--- src/rtl/debounced_input_sampler_if.sv ---
// debounced_input_sampler_if
//   Masked write port from the input sampler to the downstream status register
//   (through its clock-domain crossing).
//   IO_WrData  write data, held between writes
//   IO_WrMask  write mask, 1 = bit updated
//   IO_WrEn    one-cycle write strobe
//   IO_Busy    downstream transfer in progress
//   master: the sampler side; slave: the register / crossing side.
interface debounced_input_sampler_if #(
    parameter int unsigned DATA_WIDTH = 32
);
    logic [DATA_WIDTH-1:0] IO_WrData;
    logic [DATA_WIDTH-1:0] IO_WrMask;
    logic                  IO_WrEn;
    logic                  IO_Busy;

    modport master (
        output IO_WrData,
        output IO_WrMask,
        output IO_WrEn,
        input  IO_Busy
    );

    modport slave (
        input  IO_WrData,
        input  IO_WrMask,
        input  IO_WrEn,
        output IO_Busy
    );
endinterface

--- src/rtl/debounced_input_sampler.sv ---
// debounced_input_sampler
//   Synchronizes and debounces each raw input bit, accumulates the bits whose
//   debounced value changed, and pushes them to a read-only status register as a
//   masked write whenever the downstream crossing is free.
//   IO_Clock      I/O-domain clock (only clock)
//   IO_Reset      asynchronous active-high reset
//   Pin_In        raw asynchronous inputs
//   Stable_State  debounced input value
//   wr            masked write port (IO_WrData/IO_WrMask/IO_WrEn out, IO_Busy in)
module debounced_input_sampler #(
    parameter int unsigned           DATA_WIDTH      = 32,
    parameter logic [DATA_WIDTH-1:0] RESET_VALUE     = '0,
    parameter int unsigned           SYNC_STAGES     = 2,
    parameter int unsigned           DEBOUNCE_CYCLES = 16
) (
    input  logic                      IO_Clock,
    input  logic                      IO_Reset,
    input  logic [DATA_WIDTH-1:0]     Pin_In,
    output logic [DATA_WIDTH-1:0]     Stable_State,
    debounced_input_sampler_if.master wr
);

    localparam int unsigned     CNT_W   = $clog2(DEBOUNCE_CYCLES);
    localparam logic [CNT_W-1:0] CNT_MAX = CNT_W'(DEBOUNCE_CYCLES - 1);

    typedef enum logic [1:0] {
        StIdle,
        StGuard,
        StWait
    } state_e;

    logic [DATA_WIDTH-1:0] sync_q [SYNC_STAGES];
    logic [DATA_WIDTH-1:0] sync_last;
    logic [CNT_W-1:0]      cnt_q [DATA_WIDTH];
    logic [CNT_W-1:0]      cnt_d [DATA_WIDTH];
    logic [DATA_WIDTH-1:0] stable_q;
    logic [DATA_WIDTH-1:0] stable_d;
    logic [DATA_WIDTH-1:0] toggle;
    logic [DATA_WIDTH-1:0] pending_q;
    state_e                state_q;

    // Synchronizer chain
    always_ff @(posedge IO_Clock or posedge IO_Reset) begin
        if (IO_Reset) begin
            for (int s = 0; s < SYNC_STAGES; s++) begin
                sync_q[s] <= RESET_VALUE;
            end
        end else begin
            sync_q[0] <= Pin_In;
            for (int s = 1; s < SYNC_STAGES; s++) begin
                sync_q[s] <= sync_q[s-1];
            end
        end
    end

    assign sync_last = sync_q[SYNC_STAGES-1];

    // Per-bit debounce: a change is accepted only after DEBOUNCE_CYCLES
    // consecutive samples that differ from the current stable value.
    always_comb begin
        stable_d = stable_q;
        toggle   = '0;
        for (int i = 0; i < DATA_WIDTH; i++) begin
            cnt_d[i] = '0;
            if (sync_last[i] != stable_q[i]) begin
                if (cnt_q[i] == CNT_MAX) begin
                    stable_d[i] = sync_last[i];
                    toggle[i]   = 1'b1;
                end else begin
                    cnt_d[i] = cnt_q[i] + CNT_W'(1);
                end
            end
        end
    end

    always_ff @(posedge IO_Clock or posedge IO_Reset) begin
        if (IO_Reset) begin
            stable_q <= RESET_VALUE;
            for (int i = 0; i < DATA_WIDTH; i++) begin
                cnt_q[i] <= '0;
            end
        end else begin
            stable_q <= stable_d;
            for (int i = 0; i < DATA_WIDTH; i++) begin
                cnt_q[i] <= cnt_d[i];
            end
        end
    end

    assign Stable_State = stable_q;

    // Write FSM with registered outputs. GUARD ignores Busy for one cycle so a
    // downstream that raises Busy one cycle after the strobe is not overrun.
    always_ff @(posedge IO_Clock or posedge IO_Reset) begin
        if (IO_Reset) begin
            state_q      <= StIdle;
            pending_q    <= '0;
            wr.IO_WrEn   <= 1'b0;
            wr.IO_WrData <= RESET_VALUE;
            wr.IO_WrMask <= '0;
        end else begin
            wr.IO_WrEn <= 1'b0;
            pending_q  <= pending_q | toggle;
            unique case (state_q)
                StIdle: begin
                    if ((pending_q != '0) && !wr.IO_Busy) begin
                        wr.IO_WrEn   <= 1'b1;
                        wr.IO_WrData <= stable_q;
                        wr.IO_WrMask <= pending_q;
                        // Bits toggling on the issue edge stay pending
                        pending_q    <= toggle;
                        state_q      <= StGuard;
                    end
                end
                StGuard: begin
                    state_q <= StWait;
                end
                StWait: begin
                    if (!wr.IO_Busy) begin
                        state_q <= StIdle;
                    end
                end
                default: begin
                    state_q <= StIdle;
                end
            endcase
        end
    end

endmodule

--- src/flat_wrapper.sv ---
// flat-port wrapper written by rule: the top's interface ports become plain ports
module debounced_input_sampler_flat 
#(
    parameter int unsigned           DATA_WIDTH      = 32,
    parameter logic [DATA_WIDTH-1:0] RESET_VALUE     = '0,
    parameter int unsigned           SYNC_STAGES     = 2,
    parameter int unsigned           DEBOUNCE_CYCLES = 16
)
  (IO_Clock, IO_Reset, Pin_In, Stable_State, wr_IO_WrData, wr_IO_WrMask, wr_IO_WrEn, wr_IO_Busy);
  debounced_input_sampler_if #(.DATA_WIDTH(DATA_WIDTH)) wr_i ();
  input  logic IO_Clock;
  input  logic IO_Reset;
  input  logic [DATA_WIDTH-1:0] Pin_In;
  output logic [DATA_WIDTH-1:0] Stable_State;
  output wire logic [$bits(wr_i.IO_WrData)-1:0] wr_IO_WrData;
  output wire logic [$bits(wr_i.IO_WrMask)-1:0] wr_IO_WrMask;
  output wire logic [$bits(wr_i.IO_WrEn)-1:0] wr_IO_WrEn;
  input wire logic [$bits(wr_i.IO_Busy)-1:0] wr_IO_Busy;
  assign wr_IO_WrData = wr_i.IO_WrData;
  assign wr_IO_WrMask = wr_i.IO_WrMask;
  assign wr_IO_WrEn = wr_i.IO_WrEn;
  assign wr_i.IO_Busy = wr_IO_Busy;
  debounced_input_sampler #(.DATA_WIDTH(DATA_WIDTH), .RESET_VALUE(RESET_VALUE), .SYNC_STAGES(SYNC_STAGES), .DEBOUNCE_CYCLES(DEBOUNCE_CYCLES)) u_core (.IO_Clock(IO_Clock), .IO_Reset(IO_Reset), .Pin_In(Pin_In), .Stable_State(Stable_State), .wr(wr_i));
endmodule
--- config.mk ---
export PLATFORM = ihp-sg13g2
export DESIGN_NAME = debounced_input_sampler_flat
export DESIGN_NICKNAME = d
export VERILOG_FILES = /design/src/rtl/debounced_input_sampler_if.sv /design/src/rtl/debounced_input_sampler.sv /design/src/flat_wrapper.sv
export SDC_FILE = /design/constraint.sdc
export NUM_CORES = 1
export LEC_CHECK = 0
export ABC_AREA = 1
export BUFFER_PORTS_ARGS = -buffer_cell sg13g2_buf_2
export CORE_AREA = 22 22 221 323
export CTS_CLUSTER_DIAMETER = 120
export DETAILED_ROUTE_END_ITERATION = 16
export DIE_AREA = 0 0 243 345
export HOLD_SLACK_MARGIN = 0.02
export SYNTH_ARGS = -nofsm -noshare
export SYNTH_HDL_FRONTEND = slang
export SYNTH_SLANG_ARGS = --single-unit
--- constraint.sdc ---
create_clock -name IO_Clock -period 8.9 [get_ports IO_Clock]
set_clock_uncertainty 0.2 [all_clocks]
set_input_delay 0.89 -clock IO_Clock [delete_from_list [all_inputs] [get_ports IO_Clock]]
set_output_delay 0.89 -clock IO_Clock [all_outputs]
set_load 0.05 [all_outputs]
# == Word level (Yosys, flattened, before mapping) ==
# Index checks and enable logic that the tools add are counted.
# op_classes
n_addsub,32
eq_ne,68
mux,135
bitwise_logic,1
n_reduce_logical,38
# ops
cell,count
2-to-1 mux 4 bit,64
"adder 4 x 1 -> 4 bit, second input constant",32
"equality test 4 bit, second input constant",32
AND reduction 2 bit,34
2-to-1 mux 1 bit,66
2-to-1 mux 32 bit,2
!= test 1 bit,32
OR 32 bit,1
nonzero test 32 bit,1
one-hot mux 2 bit (3 select lines),1
2-to-1 mux 2 bit,2
"equality test 2 x 1 -> 1 bit, second input constant",1
"equality test 2 bit, second input constant",1
zero test 2 bit,1
"!= test 2 x 1 -> 1 bit, second input constant",1
"!= test 2 bit, second input constant",1
logical AND 1 bit,1
zero test 1 bit,1
# totals
ff_bits,323
inputBits,35
out_inout_bits,97
elab_cells,345

# == Depth between registers and ports, before layout ==
# Gate-level depths: netlist (run 1).
# depth
depth_word,6
depth_mapped,12
ltp_nobuf,9

# == Worst setup path after synthesis (run 1) ==
# Ideal clock, no wire load.
# synth_path
kind,input-to-reg
start,input port wr_IO_Busy
end,register u_core.wr.IO_WrMask[11] (netlist name)
setup_ns,0.116
arrival_time_ns,1.429
required_time_ns,8.584
slack_ns,7.154
stages,6
n_path_buf,2
path_cell_list,nor3_2 -> nor2b_2 -> buf_16 -> buf_16 -> nand2_1 -> nand2_2
# synth_between
elab_chain_cells,3
# synth_rtl
item,line_no,source
from (decl),flat_wrapper.sv:18,input wire logic [$bits(wr_i.IO_Busy)-1:0] wr_IO_Busy;
zero test 1 bit,debounced_input_sampler.sv:106,if ((pending_q != '0) && !wr.IO_Busy) begin
logical AND 1 bit,debounced_input_sampler.sv:106,
AND reduction 2 bit (no source line),-,
# Every way passes these cells.
# A chain may end at the register's enable or synchronous reset.

==> flow_metrics.tcl, run 1 <==
set metrics [dict create \
    ff_latch_area_mm2 0.0158 \
    max_slew.worst_pin.slew_ns 0.238 \
    r2r_cells 14 \
    dpl_cell_area_mm2 0.0245 \
    numCtsBuffers 50 \
    path_max_fanout 8 \
    synth_area_per_cell_um2 20.2 \
    intPower_uw 3180 \
    final_cell_mix "323 x dfrbpq_1, 282 x nand2_1, 142 x nor2_1, 131 x buf_2, 100 x inv_1" \
    reg2reg_from "u_core.pending_q[22]$_DFF_PP0_" \
    slew_violations 0 \
    ys_types 18 \
    fin_setup_tns_ns 0 \
    layout_setup_ws_ns 6.10 \
    grt_usage_pct 5.61 \
    dieWidth_um 243 \
    synthXorXnorAreaFrac_pct 1.98 \
    grt_overflow 0 \
    stdcell_area_mm2 0.0276 \
    grt_first_pass_wirelength_um 55700 \
    antenna-diode-count 0 \
    clock.fmax_ghz 0.357 \
    min_period_ns 2.80 \
    crit_type "primary input to asynchronous set/reset pin" \
    clk_pin_slew_ns 0.02 \
    required_ns 8.78 \
    taps 0 \
    synth_comb_area_leader "simple AND/OR/NAND/NOR gates" \
    whs_ns 0.0147 \
    antenna_found_initial 0 \
    synth.area.mux_share_pct 2.48 \
    hold_viol 0 \
    cts.sinks 323 \
    dr.pass1.iters 4 \
    vias 7930 \
    synth_area_leaders "dfrbpq_1 68%, nand2_1 8.7%, nor2_1 4.4%" \
    hp-start "u_core.sync_q[37]$_DFF_PP0_" \
    grt_max_degree 9 \
    drive_above_1_share_pct 20.0 \
    grt_pass1_vias 8535 \
    synth_seq_area_share_pct 67.6 \
    multiInputGateArea_mm2 0.00636 \
    max_slew_margin_pct 90.5 \
    clockBufferDepth 3 \
    netlist_area_mm2 0.0234 \
    h-tree-depth 3 \
    yosysTopAreaCell "dfrbpq_1" \
    syn_nets 1194 \
    drtIter0Drc 251 \
    core_mm2 0.0593 \
    initial_core_util_pct 39.4 \
    p_comb_share_pct 10.2 \
    p_switching_uw 765 \
    p_clk_share_pct 34.9 \
    seq_power_share_pct 54.9 \
    die-area_mm2 0.0838 \
    leakagePower_uw 2.17 \
    hpwl_um 25900 \
    cellPowerDensity_mw_per_mm2 143 \
    crit_path_end_kind "asynchronous set/reset pin" \
    min_period_over_period_pct 31.4 \
    reg2reg_slack_ns 6.80 \
    hold_class "register to register" \
    clock_latency_ns 0.27 \
    setup.worst_path.start_class "primary input" \
    rsz0062_at_grt "false" \
    ys_ff_latch 323 \
    portBuffers 131 \
    min_path_cells 0 \
    p_sw_share_pct 19.4 \
    synth-simple-area-share_pct 22.7 \
    maxCapViolations 0 \
    cts_tree "built" \
    syn_to_final_growth_pct 18.0 \
    finalNetCount 1466 \
    io_pins 132 \
    syn_inst 1159 \
    cp.arrival_ns 2.68 \
    worstReg2RegEnd "u_core.wr.IO_WrMask[23]$_DFFE_PP0P_" \
    place.gp.congestion 0.500 \
    status "finished, final reports clean" \
    routed_via_density 5.52 \
    mostFrequentLayoutCell "dfrbpq_1" \
    peakVddDrop_uv 2810 \
    p_total_uw 3950 \
    wirelength_um 34900 \
    root_buffer "buf_16" \
    synth_warnings 1 \
    die_h_um 345 \
    n_fill_cell 3343 \
    synth-compound-area-share_pct 0.0388 \
    ant_nets 0 \
    drc 0 \
    netlist.area_leader.share_pct 67.6 \
    num_rows 79 \
    drv_fanout 0 \
    pre_cts_slack_ns 5.78 \
    holdPathEnd "u_core.sync_last[5]$_DFF_PP0_" \
    setup_viol 0 \
    routedWlPerCell_um 24.3 \
]
kinds of logic (layout without fill, tap and decap cells):
logic type | Yosys count | after routing
AOI/OAI and AO/OA | 1 | 1
xor gates and xnor gates | 32 | 32
buffers and inverters | 121 | 399
and+or+nand+nor | 650 | 650
DFF | 323 | 323
muxes | 32 | 32
final cells by class:
| cell class | instances | area share [%] |
|---|---|---|
| flip-flops and latches | 323 | 57.3 |
| inverters | 103 | 2.05 |
| clock buffers | 58 | 9.52 |
| multi-input cells | 715 | 23.0 |
| repair buffers | 238 | 8.13 |
synthesized netlist by cell type (all sizes together):
master and number:
nor2 152, nor3 97, nand2b 33, nor2b 2
dfrbpq 323, nand2 366, buf 18, xnor2 32
mux2 32, a21oi 1, inv 103
sequential cells by signal, indices dropped and copies added (netlist names):
signal,flops
u_core.wr.IO_WrEn,1
u_core.sync_last,32
u_core.Stable_State,32
u_core.cnt_q,128
u_core.sync_q,32
u_core.wr.IO_WrMask,32
u_core.state_q,2
u_core.wr.IO_WrData,32
u_core.pending_q,32
routing by layer:
| metal | share of wire, % | vias to the layer above | GRT usage (%) | wire (um) |
|---|---|---|---|---|
| Metal5 | 0 | - | 0 | 0 |
| Metal4 | 2.0 | 0 | 0 | 697 |
| Metal3 | 41 | 36 | 8.22 | 14100 |
| Metal2 | 57 | 3474 | 14.9 | 20100 |
| Metal1 | - | 4420 | - | - |
how the worst max path moves through the flow:
stage	slack, ns	depth (start not counted)	to	start
2_1_floorplan	2.16	1	u_core.Stable_State[0]$_DFFE_PP0P_	IO_Reset
5_1_grt	5.89	10	u_core.cnt_q[125]$_DFF_PP0_	IO_Reset
3_3_place_gp	5.83	10	u_core.cnt_q[127]$_DFF_PP0_	IO_Reset
4_1_cts	6.09	10	u_core.cnt_q[126]$_DFF_PP0_	IO_Reset
6_report	6.10	10	u_core.cnt_q[125]$_DFF_PP0_	IO_Reset
3_5_place_dp	5.78	10	u_core.cnt_q[127]$_DFF_PP0_	IO_Reset
power by group through the flow:
stage | combinational [uW] | clock [uW] | sequential (uW)
6_report | 401 | 1380 | 2170
5_1_grt | 447 | 1450 | 2180
4_1_cts | 414 | 1400 | 2170
3_5_place_dp | 405 | 0 | 2190
3_3_place_gp | 400 | 0 | 2180
2_1_floorplan | 299 | 0 | 2300
metrics by stage:
stage	std cells	utilization (%)
2_1_floorplan	1159	-
6_report	1437	46.6
3_5_place_dp	1348	41.3
5_1_grt	1437	46.6
3_3_place_gp	1348	41.3
4_1_cts	1437	46.6
critical path, stage by stage:
cell and delay, ns:
buf_2 0.06, inv_1 0.08, buf_1 0.18, buf_1 0.16, buf_1 0.21, buf_1 0.19, buf_1 0.22, buf_1 0.21
buf_1 0.22, buf_1 0.25
what timing repair did:
action | in CTS | in global routing
hold buffers | 31 | 0
hold endpoints to repair | 31 | 0
setup buffers | 0 | 0
gates resized for setup | 0 | 0
Note: power is estimated with default switching activity, not from simulation.
==> run 2: changes to the inputs <==
--- a/config.mk
+++ b/config.mk
@@ -5,12 +5,12 @@
 export SDC_FILE = /design/constraint.sdc
 export NUM_CORES = 1
 export LEC_CHECK = 0
-export ABC_AREA = 1
+export ABC_AREA = 0
 export BUFFER_PORTS_ARGS = -buffer_cell sg13g2_buf_2
-export CORE_AREA = 22 22 221 323
+export CORE_AREA = 22 22 217 316
 export CTS_CLUSTER_DIAMETER = 120
 export DETAILED_ROUTE_END_ITERATION = 16
-export DIE_AREA = 0 0 243 345
+export DIE_AREA = 0 0 239 338
 export HOLD_SLACK_MARGIN = 0.02
 export SYNTH_ARGS = -nofsm -noshare
 export SYNTH_HDL_FRONTEND = slang
==> constraint.sdc (replaced) <==
create_clock -name IO_Clock -period 2.5 [get_ports IO_Clock]
set_clock_uncertainty 0.2 [all_clocks]
set_input_delay 0.25 -clock IO_Clock [delete_from_list [all_inputs] [get_ports IO_Clock]]
set_output_delay 0.25 -clock IO_Clock [all_outputs]
set_load 0.05 [all_outputs]
==> flow_metrics.tcl, run 2 <==
set metrics [dict create \
    wirelength_um 33300 \
    yosysTopAreaCell "dfrbpq_1" \
    synthTopCellsByCount "323 x dfrbpq_1, 160 x nor2_1, 87 x mux2_1" \
    syn_to_final_growth_pct 23.4 \
    slew_violations 0 \
    p_sw_share_pct 14.3 \
    die-area_mm2 0.0808 \
    cts_tree "built" \
    path_depth 6 \
    syn_nets 899 \
    leakagePower_uw 2.05 \
    ys_types 17 \
    initial_core_util_pct 39.4 \
    cts.sinks 323 \
    fin_setup_tns_ns 0 \
    seq_power_share_pct 58.1 \
    pre_cts_slack_ns 0.227 \
    clock.fmax_ghz 0.482 \
    drc 0 \
    drt-metal2-wl_um 19300 \
    io_pins 132 \
    max_slew.worst_pin.slew_ns 0.470 \
    dr.pass1.iters 4 \
    rsz0062_at_grt "false" \
    min_period_over_period_pct 83.0 \
    hold_viol 0 \
    grt_first_pass_wirelength_um 52800 \
    largest_reg_flops 128 \
    setup_viol 0 \
    required_ns 2.45 \
    dr_wl_metal3_um 13500 \
    place.gp.congestion 0.511 \
    hpwl_um 24300 \
    setup.worst_path.start_class "register" \
    netlist_area_mm2 0.0224 \
    numCtsBuffers 50 \
    path_max_fanout 7 \
    dr_wl_metal4_um 433 \
    syn_inst 864 \
    finalNetCount 1211 \
    whs_ns 0.0890 \
    drtIter0Drc 297 \
    critical_path.cell_chain "nor4_1 -> nand4_1 -> o21ai_1 -> buf_2 -> buf_1 -> mux2_1" \
    crit_path_end_kind "register" \
    grt_overflow 0 \
    portBuffers 131 \
    crit_slowest_cell "o21ai_1" \
    p_switching_uw 1790 \
    min_period_ns 2.08 \
    max_slew_margin_pct 81.2 \
    grt_usage_pct 5.55 \
    taps 0 \
    peakVddDrop_uv 10500 \
    synth_seq_area_share_pct 70.7 \
    grt_pass1_vias 7668 \
    mostFrequentLayoutCell "dfrbpq_1" \
    yosysMostFrequentCell "dfrbpq_1" \
    largest_register "u_core.cnt_q" \
    grt_max_degree 9 \
    die_h_um 338 \
    cellPowerDensity_mw_per_mm2 453 \
    intPower_uw 10700 \
    synth_area_per_cell_um2 25.9 \
    vias 6978 \
    n_fill_cell 3039 \
    drv_fanout 0 \
    dieWidth_um 239 \
    final_cell_mix "323 x dfrbpq_1, 160 x nor2_1, 138 x buf_2, 87 x mux2_1, 66 x dlygate4sd3_1" \
    cts_resized 0 \
    drive_above_1_share_pct 18.1 \
    root_buffer "buf_16" \
    synth_warnings 1 \
    clockBufferDepth 3 \
    critPathBufInv 2 \
    ys_ff_latch 323 \
    ant_nets 0 \
    antenna-diode-count 0 \
    crit_family "simple AND/OR/NAND/NOR gates" \
    netlist.area_leader.share_pct 70.7 \
    routedWlPerCell_um 28.2 \
    synth_area_leaders "dfrbpq_1 71%, mux2_1 7.1%, nor2_1 5.2%" \
    cp.arrival_ns 2.03 \
    status "finished, final reports clean" \
    h-tree-depth 3 \
    num_rows 77 \
    p_clk_share_pct 39.3 \
    antenna_found_initial 0 \
    max_stage_delay_ns 0.44 \
    r2r_cells 6 \
    p_comb_share_pct 2.6 \
    maxCapViolations 0 \
    min_path_cells 1 \
    routed_via_density 5.90 \
    hold_class "register to register" \
    core_mm2 0.0567 \
    layout_setup_ws_ns 0.424 \
    clock_latency_ns 0.27 \
    clk_pin_slew_ns 0.02 \
    synthFlopType "dfrbpq_1" \
    crit_type "register to register" \
]
## run 2: cell count changes in the layout (fill, tap and decap cells not counted), sizes merged, moves of 32 or more
cell	change
a21o	+32
dlygate4sd3	+35
inv	-100
mux2	+64
nand2	-333
nand2b	-32
nand3	+32
nand4	+34
nor3	-96
xnor2	+32
xor2	+64
## run 2: worst paths after layout
kind                       slack (ns)                            endpoint                     startpoint
max                              0.42  u_core.wr.IO_WrMask[8]$_DFFE_PP0P_  u_core.pending_q[9]$_DFF_PP0_
min                              0.09       u_core.state_q[1]$_DFFE_PP0P_  u_core.state_q[0]$_DFFE_PP0P_
max reg2reg                      0.42  u_core.wr.IO_WrMask[8]$_DFFE_PP0P_  u_core.pending_q[9]$_DFF_PP0_
min reg2reg                      0.09       u_core.state_q[1]$_DFFE_PP0P_  u_core.state_q[0]$_DFFE_PP0P_
max in group asynchronous        0.95      u_core.sync_last[17]$_DFF_PP0_                       IO_Reset
min in group asynchronous        0.41           u_core.cnt_q[0]$_DFF_PP0_                       IO_Reset
## run 2: cell families (layout without fill, tap and decap cells)
family	after synthesis	count (layout)	synth area share, %
DFF	323	323	70.7
and+or+nand+nor	269	269	9.68
xor gates and xnor gates	128	128	8.30
muxes	96	96	7.86
AOI/OAI and AO/OA	34	34	1.90
buffers and inverters	14	332	1.52
## run 2: area by class of cell
type	count	area (um^2)	share of cell area, %
clock buffer	58	2630	9.53
inverter	3	21.8	0.0789
multi-input combinational	527	6210	22.5
timing repair buffer	271	2920	10.6
sequential	323	15800	57.3
## run 2: repair_timing
item,4_1_cts,5_1_grt
endpoints found under the hold margin,67,0
endpoints found under the setup margin,0,0
setup buffers,0,0
hold buffers,66,0
## run 2: power by group through the flow
stage,combinational [uW],clock (uW),sequential (uW)
4_1_cts,330,4990,7260
3_3_place_gp,258,0,7310
6_report,324,4900,7260
3_5_place_dp,265,0,7310
5_1_grt,360,5160,7280
2_1_floorplan,186,0,7310
## run 2: layer usage
| layer | vias to the layer above | share of wire [%] | GRT usage [%] |
|---|---|---|---|
| Metal4 | 0 | 1.3 | 0 |
| Metal3 | 38 | 41 | 7.97 |
| Metal5 | - | 0 | 0 |
| Metal1 | 3819 | - | - |
| Metal2 | 3121 | 58 | 15.1 |
## run 2: worst reg2reg max path: cells and delay by family (launching register included)
family                 cells  stage delay, ns
AOI/OAI and AO/OA          1            0.44
and+or+nand+nor            2            0.50
DFF                        1            0.19
muxes                      1            0.20
buffers and inverters      2            0.41
## run 2: through the flow
step | cell area, um^2 | instances | util [%] | total power (uW)
final | 27600 | 1182 | 48.7 | 12500
after global routing | 27600 | 1182 | 48.7 | 12800
after detailed placement | 23900 | 1058 | 42.1 | 7580
after global placement | 23900 | 1058 | 42.1 | 7570
after CTS | 27600 | 1182 | 48.7 | 12600
after floorplan | 22400 | 864 | - | 7500
==> run 3: changes to the inputs <==
==> constraint.sdc (replaced) <==
create_clock -name IO_Clock -period 2.2 [get_ports IO_Clock]
set_clock_uncertainty 0.2 [all_clocks]
set_input_delay 0.22 -clock IO_Clock [delete_from_list [all_inputs] [get_ports IO_Clock]]
set_output_delay 0.22 -clock IO_Clock [all_outputs]
set_load 0.05 [all_outputs]
==> flow_metrics.tcl, run 3 (same netlist as run 2, synthesis figures left out) <==
set metrics [dict create \
    status "finished, final reports clean" \
    dieWidth_um 239 \
    dr.pass1.iters 4 \
    n_fill_cell 3005 \
    cts_tree "built" \
    clock_latency_ns 0.27 \
    die_h_um 338 \
    ant_nets 0 \
    portBuffers 131 \
    routed_via_density 5.92 \
    path_depth 7 \
    grt_overflow 0 \
    crit_slowest_cell "nor4_1" \
    place.gp.congestion 0.515 \
    grt_first_pass_wirelength_um 53600 \
    drc 0 \
    max_stage_delay_ns 0.32 \
    hold_viol 0 \
    required_ns 2.15 \
    drv_fanout 0 \
    critPathBufInv 3 \
    clk_pin_slew_ns 0.03 \
    die-area_mm2 0.0808 \
    setup_viol 0 \
    crit_family "simple AND/OR/NAND/NOR gates" \
    grt_usage_pct 5.66 \
    io_pins 132 \
    max_slew.worst_pin.slew_ns 0.328 \
    hpwl_um 24500 \
    critical_path.cell_chain "nor4_1 -> nand4_1 -> buf_1 -> o21ai_1 -> buf_8 -> buf_1 -> mux2_1" \
    stdcell_area_mm2 0.0276 \
    taps 0 \
    antenna-diode-count 0 \
    cellPowerDensity_mw_per_mm2 514 \
    cp.arrival_ns 1.87 \
    crit_path_end_kind "register" \
    grt_max_degree 9 \
    syn_to_final_growth_pct 23.5 \
    min_period_ns 1.92 \
    max_slew_margin_pct 86.9 \
    grt_pass1_vias 7802 \
    slew_violations 0 \
    mostFrequentLayoutCell "dfrbpq_1" \
    drive_above_1_share_pct 18.0 \
    clock.fmax_ghz 0.521 \
    cts_resized 0 \
    path_max_fanout 8 \
    utilization_pct 48.7 \
    dpl_cell_area_mm2 0.0239 \
    maxCapViolations 0 \
    largest_register "u_core.cnt_q" \
    routedWlPerCell_um 28.6 \
    fin_setup_tns_ns 0 \
    final_cell_mix "323 x dfrbpq_1, 160 x nor2_1, 140 x buf_2, 87 x mux2_1, 65 x dlygate4sd3_1" \
    rsz0062_at_grt "false" \
    finalNetCount 1215 \
    crit_type "register to register" \
    peakVddDrop_uv 6800 \
    numCtsBuffers 50 \
    clockBufferDepth 3 \
    wirelength_um 34000 \
    cpMostUsedCell "buf_1" \
    leakagePower_uw 2.05 \
    initial_core_util_pct 39.4 \
    antenna_found_initial 0 \
    min_period_over_period_pct 87.3 \
    largest_reg_flops 128 \
    root_buffer "buf_16" \
    hold_class "register to register" \
    whs_ns 0.0871 \
    setup.worst_path.start_class "register" \
    core_mm2 0.0567 \
    vias 7018 \
    num_rows 77 \
    drtIter0Drc 234 \
    cts.sinks 323 \
    min_path_cells 1 \
    h-tree-depth 3 \
    p_total_uw 14200 \
    r2r_cells 7 \
]
run 3: path summary, 6_finish.rpt:
path,slack (ns),to,start
max in group asynchronous,1.12,u_core.cnt_q[105]$_DFF_PP0_,IO_Reset
worst min register to register,0.09,u_core.state_q[1]$_DFFE_PP0P_,u_core.state_q[0]$_DFFE_PP0P_
worst min-delay path,0.09,u_core.state_q[1]$_DFFE_PP0P_,u_core.state_q[0]$_DFFE_PP0P_
worst max-delay path,0.28,u_core.wr.IO_WrData[16]$_DFFE_PP0P_,u_core.pending_q[24]$_DFF_PP0_
min in group asynchronous,0.13,u_core.cnt_q[45]$_DFF_PP0_,IO_Reset
worst max register to register,0.28,u_core.wr.IO_WrData[16]$_DFFE_PP0P_,u_core.pending_q[24]$_DFF_PP0_
run 3: stage by stage:
step	cells	worst slack (ns)
after floorplan	864	0.167
after global placement	1063	0.178
after detailed placement	1063	0.240
after CTS	1186	0.233
after global routing	1186	0.119
final	1186	0.279
run 3: area by class of cell:
type                       instances  area, um^2  area share, %
clock buffer                      58        2630           9.53
multi-input combinational        527        6210           22.5
timing repair buffer             275        2940           10.6
sequential                       323       15800           57.3
inverter                           3        21.8         0.0788
run 3: what timing repair did:
action / CTS / global route
endpoints found under the hold margin: 65 / 0
setup buffers: 0 / 0
hold buffers: 65 / 0
run 3: routing by layer:
| metal | GRT usage [%] | wire length [um] |
|---|---|---|
| Metal5 | 0 | 0 |
| Metal4 | 0 | 152 |
| Metal3 | 8.24 | 13800 |
| Metal2 | 15.2 | 20000 |
run 3: where the power goes:
group          internal, uW  switching (uW)
sequential             8140             113
clock                  3830            1750
combinational           193             175
total                 12200            2030
